<file path="config.mk">
export PLATFORM = asap7
export DESIGN_NAME = shift_seq_unit_flat
export DESIGN_NICKNAME = d
export VERILOG_FILES = /design/src/rtl/shift_seq_unit_pkg.sv /design/src/rtl/shift_seq_unit_if.sv /design/src/rtl/shift_seq_unit_shift_step.sv /design/src/rtl/shift_seq_unit.sv /design/src/flat_wrapper.sv
export SDC_FILE = /design/constraint.sdc
export NUM_CORES = 1
export LEC_CHECK = 0
export ABC_AREA = 1
export ABC_CLOCK_PERIOD_IN_PS = 255
export BUFFER_PORTS_ARGS = -buffer_cell BUFx2_ASAP7_75t_R
export CELL_PAD_IN_SITES_DETAIL_PLACEMENT = 0
export CELL_PAD_IN_SITES_GLOBAL_PLACEMENT = 2
export CORE_ASPECT_RATIO = 0.8
export CORE_UTILIZATION = 36
export CORNER = BC
export DETAILED_ROUTE_END_ITERATION = 7
export PLACE_DENSITY = 0.92
export SETUP_SLACK_MARGIN = 15.0
export SYNTH_ARGS = -nofsm -noshare
export SYNTH_HDL_FRONTEND = slang
export SYNTH_SLANG_ARGS = --single-unit
</file>
<file path="constraint.sdc">
# times in ps, capacitances in fF
create_clock -name clk -period 255 [get_ports clk]
set_input_delay 51 -clock clk [delete_from_list [all_inputs] [get_ports clk]]
set_output_delay 51 -clock clk [all_outputs]
set_load 10 [all_outputs]
</file>
<file path="src/rtl/shift_seq_unit_pkg.sv">
// Shared constants for the sequential shift unit: FSM state encoding and
// shift-direction codes.
package shift_seq_pkg;

    localparam logic [1:0] ST_IDLE  = 2'd0;
    localparam logic [1:0] ST_SHIFT = 2'd1;
    localparam logic [1:0] ST_DONE  = 2'd2;

    localparam logic DIR_LEFT  = 1'b0;
    localparam logic DIR_RIGHT = 1'b1;

endpackage

</file>
<file path="src/rtl/shift_seq_unit_if.sv">
// Request/response bundle of the sequential shift unit.
//
// Handshake: the master raises start with the operand fields valid; the
// unit accepts it on a rising edge only while busy=0 (IDLE or DONE) and
// latches every field at that edge. busy stays high while shifting, and
// done pulses for exactly one cycle when result/last_out/ovf are valid.
// A start seen while busy=1 is dropped, not queued.
interface shift_seq_unit_if #(
    parameter int WIDTH = 4,
    parameter int AMT_W = 3
);
    logic             start;
    logic [WIDTH-1:0] data_in;
    logic [AMT_W-1:0] amount;
    logic             select;
    logic             ar_select;
    logic             fill_in;
    logic [WIDTH-1:0] result;
    logic             last_out;
    logic             ovf;
    logic             busy;
    logic             done;

    modport master (
        output start, data_in, amount, select, ar_select, fill_in,
        input  result, last_out, ovf, busy, done
    );

    modport slave (
        input  start, data_in, amount, select, ar_select, fill_in,
        output result, last_out, ovf, busy, done
    );
endinterface

</file>
<file path="src/rtl/shift_seq_unit_shift_step.sv">
// Combinational single-position shifter: one step left or right, logical
// (fill bit enters) or arithmetic (sign held), with the border bits exposed.
module shift_step
    import shift_seq_pkg::*;
#(
    parameter int WIDTH = 4
) (
    input  logic [WIDTH-1:0] i_d,
    input  logic             i_select,
    input  logic             i_ar_select,
    input  logic             i_fill,
    output logic [WIDTH-1:0] o_s,
    output logic             o_bb_left,
    output logic             o_bb_right,
    output logic             o_sign_loss
);
    logic [WIDTH-1:0] w_right;
    logic [WIDTH-1:0] w_left_log;
    logic [WIDTH-1:0] w_left_ar;

    assign w_right    = {(i_ar_select ? i_d[WIDTH-1] : i_fill), i_d[WIDTH-1:1]};
    assign w_left_log = {i_d[WIDTH-2:0], i_fill};

    // Arithmetic left keeps the sign bit; at WIDTH=2 no middle bits survive.
    generate
        if (WIDTH == 2) begin : g_narrow
            assign w_left_ar = {i_d[1], i_fill};
        end else begin : g_wide
            assign w_left_ar = {i_d[WIDTH-1], i_d[WIDTH-3:0], i_fill};
        end
    endgenerate

    // Select the shifted value for the requested direction and mode.
    always_comb begin
        o_s = w_right;
        if (i_select == DIR_LEFT) begin
            o_s = i_ar_select ? w_left_ar : w_left_log;
        end
    end

    assign o_bb_left   = i_d[WIDTH-1];
    assign o_bb_right  = i_d[0];
    // The bit dropped below the sign disagreed with it: value not representable.
    assign o_sign_loss = (i_select == DIR_LEFT) && i_ar_select
                         && (i_d[WIDTH-2] != i_d[WIDTH-1]);
endmodule

</file>
<file path="src/rtl/shift_seq_unit.sv">
// Sequential multi-position shifter: one single-position step per clock
// through shift_step, with a start/busy/done handshake and border-bit status.
module shift_seq_unit
    import shift_seq_pkg::*;
#(
    parameter int WIDTH = 4,
    parameter int AMT_W = 3
) (
    input  logic             clk,
    input  logic             rst,
    shift_seq_unit_if.slave  bus,
    output logic [1:0]       o_state
);
    logic [1:0]       r_state;
    logic [AMT_W-1:0] r_count;
    logic [WIDTH-1:0] r_result;
    logic             r_last;
    logic             r_ovf;
    logic             r_sel;
    logic             r_ar;
    logic             r_fill;

    logic [WIDTH-1:0] w_s;
    logic             w_bb_left;
    logic             w_bb_right;
    logic             w_sign_loss;

    shift_step #(.WIDTH(WIDTH)) u_step (
        .i_d         (r_result),
        .i_select    (r_sel),
        .i_ar_select (r_ar),
        .i_fill      (r_fill),
        .o_s         (w_s),
        .o_bb_left   (w_bb_left),
        .o_bb_right  (w_bb_right),
        .o_sign_loss (w_sign_loss)
    );

    // Control FSM plus datapath registers; DONE accepts a new start directly.
    always_ff @(posedge clk) begin
        if (rst) begin
            r_state  <= ST_IDLE;
            r_count  <= '0;
            r_result <= '0;
            r_last   <= 1'b0;
            r_ovf    <= 1'b0;
            r_sel    <= 1'b0;
            r_ar     <= 1'b0;
            r_fill   <= 1'b0;
        end else begin
            case (r_state)
                ST_IDLE, ST_DONE: begin
                    if (bus.start) begin
                        r_result <= bus.data_in;
                        r_count  <= bus.amount;
                        r_sel    <= bus.select;
                        r_ar     <= bus.ar_select;
                        r_fill   <= bus.fill_in;
                        r_last   <= 1'b0;
                        r_ovf    <= 1'b0;
                        r_state  <= (bus.amount == '0) ? ST_DONE : ST_SHIFT;
                    end else begin
                        r_state <= ST_IDLE;
                    end
                end
                ST_SHIFT: begin
                    r_result <= w_s;
                    r_last   <= (r_sel == DIR_RIGHT) ? w_bb_right : w_bb_left;
                    if (w_sign_loss) begin
                        r_ovf <= 1'b1;
                    end
                    r_count <= r_count - AMT_W'(1);
                    if (r_count == AMT_W'(1)) begin
                        r_state <= ST_DONE;
                    end
                end
                default: r_state <= ST_IDLE;
            endcase
        end
    end

    assign bus.result   = r_result;
    assign bus.last_out = r_last;
    assign bus.ovf      = r_ovf;
    assign bus.busy     = (r_state == ST_SHIFT);
    assign bus.done     = (r_state == ST_DONE);
    assign o_state      = r_state;
endmodule
</file>
<file path="src/flat_wrapper.sv">
// flat-port wrapper written by rule: the top's interface ports become plain ports
module shift_seq_unit_flat import shift_seq_pkg::*;
#(
    parameter int WIDTH = 4,
    parameter int AMT_W = 3
)
  (clk, rst, o_state, bus_start, bus_data_in, bus_amount, bus_select, bus_ar_select, bus_fill_in, bus_result, bus_last_out, bus_ovf, bus_busy, bus_done);
  shift_seq_unit_if #(.WIDTH(WIDTH), .AMT_W(AMT_W)) bus_i ();
  input  logic clk;
  input  logic rst;
  output logic [1:0] o_state;
  input wire logic [$bits(bus_i.start)-1:0] bus_start;
  input wire logic [$bits(bus_i.data_in)-1:0] bus_data_in;
  input wire logic [$bits(bus_i.amount)-1:0] bus_amount;
  input wire logic [$bits(bus_i.select)-1:0] bus_select;
  input wire logic [$bits(bus_i.ar_select)-1:0] bus_ar_select;
  input wire logic [$bits(bus_i.fill_in)-1:0] bus_fill_in;
  output wire logic [$bits(bus_i.result)-1:0] bus_result;
  output wire logic [$bits(bus_i.last_out)-1:0] bus_last_out;
  output wire logic [$bits(bus_i.ovf)-1:0] bus_ovf;
  output wire logic [$bits(bus_i.busy)-1:0] bus_busy;
  output wire logic [$bits(bus_i.done)-1:0] bus_done;
  assign bus_i.start = bus_start;
  assign bus_i.data_in = bus_data_in;
  assign bus_i.amount = bus_amount;
  assign bus_i.select = bus_select;
  assign bus_i.ar_select = bus_ar_select;
  assign bus_i.fill_in = bus_fill_in;
  assign bus_result = bus_i.result;
  assign bus_last_out = bus_i.last_out;
  assign bus_ovf = bus_i.ovf;
  assign bus_busy = bus_i.busy;
  assign bus_done = bus_i.done;
  shift_seq_unit #(.WIDTH(WIDTH), .AMT_W(AMT_W)) u_core (.clk(clk), .rst(rst), .bus(bus_i), .o_state(o_state));
endmodule
</file>
==> flow_summary.json, run 1 <==
{
  "outcome": "complete, no violations",
  "crit_path_cell_trace": "NOR2x2 -> BUFx2",
  "fmax_mhz": 4390,
  "initial_core_util_pct": 38.6,
  "cts_buffer_depth": 2,
  "path_clk_slew_ps": 20,
  "die_w_um": 8.84,
  "synth_warnings": 1,
  "rsz0062_at_grt": "false",
  "drt_pass1_iterations": 2,
  "viasPerCell": 5.36,
  "cts_tree": "built",
  "crit_type": "flop to output pin",
  "dp_hpwl_um": 188,
  "grt_pass1_wl_um": 398,
  "cp_top_family": "flip-flops",
  "cts_setup_buffers": 0,
  "critical_path.max_fanout": 10,
  "crit_required_ps": 204,
  "htree_levels": 1,
  "clk_latency_ps": 32,
  "gr-total-overflow": 0,
  "nNetsFinal": 145,
  "row_count": 19,
  "layout-drive-gt1-share_pct": 35.9,
  "synthTopCellsByArea": "DFFHQNx1, AOI21x1, OAI21x1",
  "dpl_cell_area_um2": 15.6,
  "syn_to_final_growth_pct": 18.3,
  "synth_cells": 111,
  "grt_usage_pct": 4.78,
  "finalCriticalPeriod_ps": 228,
  "hold_violations": 0,
  "diodes": 0,
  "core-area_um2": 34.9,
  "drv_slew": 0,
  "pin_count": 23,
  "max_slew.worst_pin.slew_ps": 71.6,
  "cp-start-kind": "flop",
  "grt_pass1_vias": 922,
  "fin_setup_tns_ps": 0,
  "max-cap-violations": 0,
  "post-route-period-util_pct": 89.3,
  "dieHeight_um": 7.47,
  "final_cell_area_um2": 15.9,
  "portBuffers": 22,
  "yosys_register_bits": 14,
  "syn_area_per_cell_um2": 0.121,
  "cts-root-buf": "BUFx2",
  "yosys.area.top_type_share_pct": 30.3,
  "cts_made_buffers": 3,
  "power_w": 0.000258,
  "syn-cell-area_um2": 13.5,
  "synth_top_cell_by_area": "DFFHQNx1",
  "peakVddDrop_v": 0.00285,
  "critPathBufInv": 1,
  "fp.dieArea_um2": 66.0,
  "ant_nets": 0,
  "critPathArrivalTime_ps": 177,
  "drtIter0Drc": 20,
  "setup_violations": 0,
  "cts_resized": 0,
  "r2r_setup_slack_ps": 85,
  "cts_sinks": 14,
  "ys_seq_area_share_pct": 30.3,
  "grt_max_degree": 12,
  "slowest_stage": "DFFHQNx1",
  "synthDistinctLibCells": 26,
  "wl_per_cell_um": 1.37,
  "leakagePower_nw": 8.96,
  "p_per_area_nw_per_um2": 16200,
  "finalWirelength_um": 231,
  "hold_path.class": "input port to flop",
  "vias": 906,
  "hold_buffers": 0,
  "synth.net_count": 124,
  "crit_path_end_kind": "output pin",
  "clock-skew-final_ps": 2.71,
  "slew_headroom_pct": 77.6,
  "drc_errors": 0,
  "place_congestion": 0.464,
  "cpPeakStageDelay_ps": 66
}
[flip-flops by register name (all words and copies together) (netlist names)]
name / flops
u_core.r_count: 3
u_core.o_state: 2
u_core.r_fill: 1
u_core.bus.last_out: 1
u_core.r_sel: 1
u_core.bus.ovf: 1
u_core.bus.result: 4
u_core.r_ar: 1
[path summary, 6_finish.rpt]
kind,start,endpoint,cells past startpoint
max,u_core.o_state[0],bus_busy,2
min,rst,u_core.o_state[0],2
max reg2reg,u_core.o_state[0],u_core.r_count[1],5
min reg2reg,u_core.r_count[2],u_core.r_count[2],2
[cells in the mapped netlist (all sizes together)]
master / n
INV: 18
AOI21: 15
NAND2: 15
DFFHQN: 14
OAI21: 10
NOR2: 9
BUF: 6
AND2: 5
AO21: 5
OA21: 4
AND3: 3
NAND3: 2
AOI211: 1
OR2: 1
OR3: 1
XNOR2: 1
XOR2: 1
[cells in the final DEF (no fill, tap or decap), types with 2 or more instances in the layout]
| cell type | count |
|---|---|
| NAND2x2 | 3 |
| AOI21x1 | 15 |
| OAI21x1 | 10 |
| OA21x2 | 4 |
| AND2x2 | 5 |
| AO21x1 | 5 |
| INVx1 | 15 |
| NOR2x1 | 7 |
| BUFx2 | 25 |
| NAND3x1 | 2 |
| NOR2x2 | 2 |
| NAND2x1 | 12 |
| DFFHQNx1 | 14 |
| AND3x1 | 2 |
[worst reg2reg max path: stages, from the launching register on]
cell      delay [ps]
DFFHQNx1          66
INVx6             12
NAND2x2           25
NAND2x2           25
OR2x2             24
AOI21x1            8
[logic make-up (layout without fill, tap and decap cells)]
kind of cell	count (synthesis)	in the layout	share of synthesized area (%)
xor+xnor	2	2	2.38
compound gates	35	35	29.2
buf+inv	24	44	11.4
simple gates	36	36	26.7
flops	14	14	30.3
[area by class of cell]
cell class / instances / area, µm²
Clock buffer: 4 / 0.335
Fill cell: 201 / 19.0
Inverter: 18 / 0.948
Multi-Input combinational cell: 73 / 7.86
Sequential cell: 14 / 4.08
Tap cell: 38 / 1.11
Timing Repair Buffer: 22 / 1.60
[layer usage]
metal / wire length (µm) / global-route usage (%) / vias to the layer above
M3: 97 / 8.00 / 42
M1: - / - / 390
M2: 96 / 11.1 / 455
M6: 0 / 0 / 0
M4: 23 / 2.95 / 19
M7: 0 / 0 / -
M5: 14 / 1.61 / 0
[metrics by stage]
step	util, %	setup WS [ps]	cells	hold WS (ps)
after floorplan	-	80.4	111	42.1
after global placement	44.7	67.4	165	43.2
after detailed placement	44.7	66.1	165	43.9
after CTS	45.7	28.3	169	32.7
after global routing	45.7	21.4	169	33.8
final	45.7	27.4	169	33.4
[where the power goes]
part	internal, W	switching [W]
logic	0.0000349	0.0000644
clock network	0.0000253	0.0000282
registers	0.0000939	0.0000112
total	0.000154	0.000104
(Power assumes the default switching activity.)
==> inputs of run 2 (changes only) <==
BUFFER_PORTS_ARGS = not set   (was -buffer_cell BUFx2_ASAP7_75t_R)
CORE_UTILIZATION = 41   (was 36)
DONT_BUFFER_PORTS = 1   (was not set)
==> flow_summary.json, run 2 (synthesis results as in run 1) <==
{
  "outcome": "complete, no violations",
  "crit_required_ps": 204,
  "grt_pass1_wl_um": 380,
  "finalCriticalPeriod_ps": 207,
  "vias": 828,
  "fp.dieArea_um2": 59.9,
  "row_count": 18,
  "hold_path.class": "input port to flop",
  "dp_hpwl_um": 188,
  "diodes": 0,
  "layout-drive-gt1-share_pct": 22.2,
  "setup_violations": 0,
  "finalWirelength_um": 228,
  "dieHeight_um": 7.13,
  "core-area_um2": 31.0,
  "portBuffers": 0,
  "largest_register_ff_count": 4,
  "crit_type": "flop to output pin",
  "hold_violations": 0,
  "die_w_um": 8.41,
  "slowest_stage": "DFFHQNx1",
  "cts_resized": 0,
  "max_slew.worst_pin.slew_ps": 89.3,
  "wl_per_cell_um": 1.58,
  "grt_usage_pct": 5.21,
  "grt_pass1_vias": 840,
  "clk_latency_ps": 31,
  "cp-start-kind": "flop",
  "holdWs_ps": 11.7,
  "max-cap-violations": 0,
  "nNetsFinal": 123,
  "cts-root-buf": "BUFx2",
  "syn_to_final_growth_pct": 5.09,
  "final_cell_mix": "INVx1, AOI21x1, DFFHQNx1",
  "gr-total-overflow": 0,
  "critical_path.max_fanout": 5,
  "htree_levels": 1,
  "cts_buffer_depth": 2,
  "peakVddDrop_v": 0.00353,
  "pin_count": 23,
  "critPathArrivalTime_ps": 156,
  "viasPerCell": 5.75,
  "p_per_area_nw_per_um2": 16600,
  "path_clk_slew_ps": 18,
  "hold_buffers": 0,
  "post-route-period-util_pct": 81.2,
  "drv_slew": 0,
  "slew_headroom_pct": 72.1,
  "fin_setup_tns_ps": 0,
  "clock-skew-final_ps": 1.90,
  "ant_nets": 0,
  "place_congestion": 0.462,
  "rsz0062_at_grt": "false",
  "cts_tree": "built",
  "fmax_mhz": 4830,
  "drt_pass1_iterations": 2,
  "initial_core_util_pct": 43.5,
  "crit_path_cell_trace": "INVx6 -> NOR2x1",
  "cts_made_buffers": 3,
  "drc_errors": 0,
  "cpPeakStageDelay_ps": 66,
  "final_cell_area_um2": 14.2,
  "grt_max_degree": 12,
  "dpl_cell_area_um2": 13.9,
  "drtIter0Drc": 20,
  "cts_setup_buffers": 0,
  "crit_path_end_kind": "output pin",
  "cts_sinks": 14,
  "leakagePower_nw": 7.81
}
==> run 2: area by class of cell <==
cell class,instances,area [µm²]
clock buffer,3,0.219
fill,159,16.8
inverter,18,0.948
multi-input combinational,73,7.86
sequential,14,4.08
tap,36,1.05
==> run 2: path summary, 6_finish.rpt <==
check                    startpoint           endpoint  slack, ps  depth (start not counted)
setup / recovery  u_core.o_state[0]           bus_done         48                          2
hold / removal                  rst     u_core.bus.ovf         12                          1
setup reg to reg  u_core.o_state[0]  u_core.r_count[1]         76                          5
hold reg to reg   u_core.r_count[2]  u_core.r_count[2]         44                          2
==> run 2: metal layers <==
layer / wire (µm) / part of all wire, % / track usage, % / vias up
M1: - / - / - / 345
M2: 93 / 41 / 11.1 / 436
M3: 98 / 43 / 9.44 / 34
M4: 25 / 11 / 3.71 / 13
M5: 11 / 4.8 / 1.41 / 0
M6: 0 / 0 / 0 / 0
M7: 0 / 0 / 0 / -
==> run 2: power by group <==
part           internal (W)  leakage (nW)  switching, W
combinational     0.0000276          5.42     0.0000608
sequential        0.0000941          2.26     0.0000114
clock             0.0000160         0.130     0.0000252
total              0.000138          7.81     0.0000975
==> run 2: metrics by stage <==
step	total power [W]	instances	utilization [%]	setup WS, ps
5_1_grt	0.000244	144	45.7	42.8
3_3_place_gp	0.000197	141	45.0	71.8
3_5_place_dp	0.000198	141	45.0	70.6
6_report	0.000235	144	45.7	47.9
4_1_cts	0.000237	144	45.7	47.8
2_1_floorplan	0.000197	111	-	80.4
==> run 2: critical path, delay by kind of cell (launching register included) <==
family,cells,cell delay (ps)
and+or+nand+nor,1,38
buffers and inverters,1,19
DFF,1,66
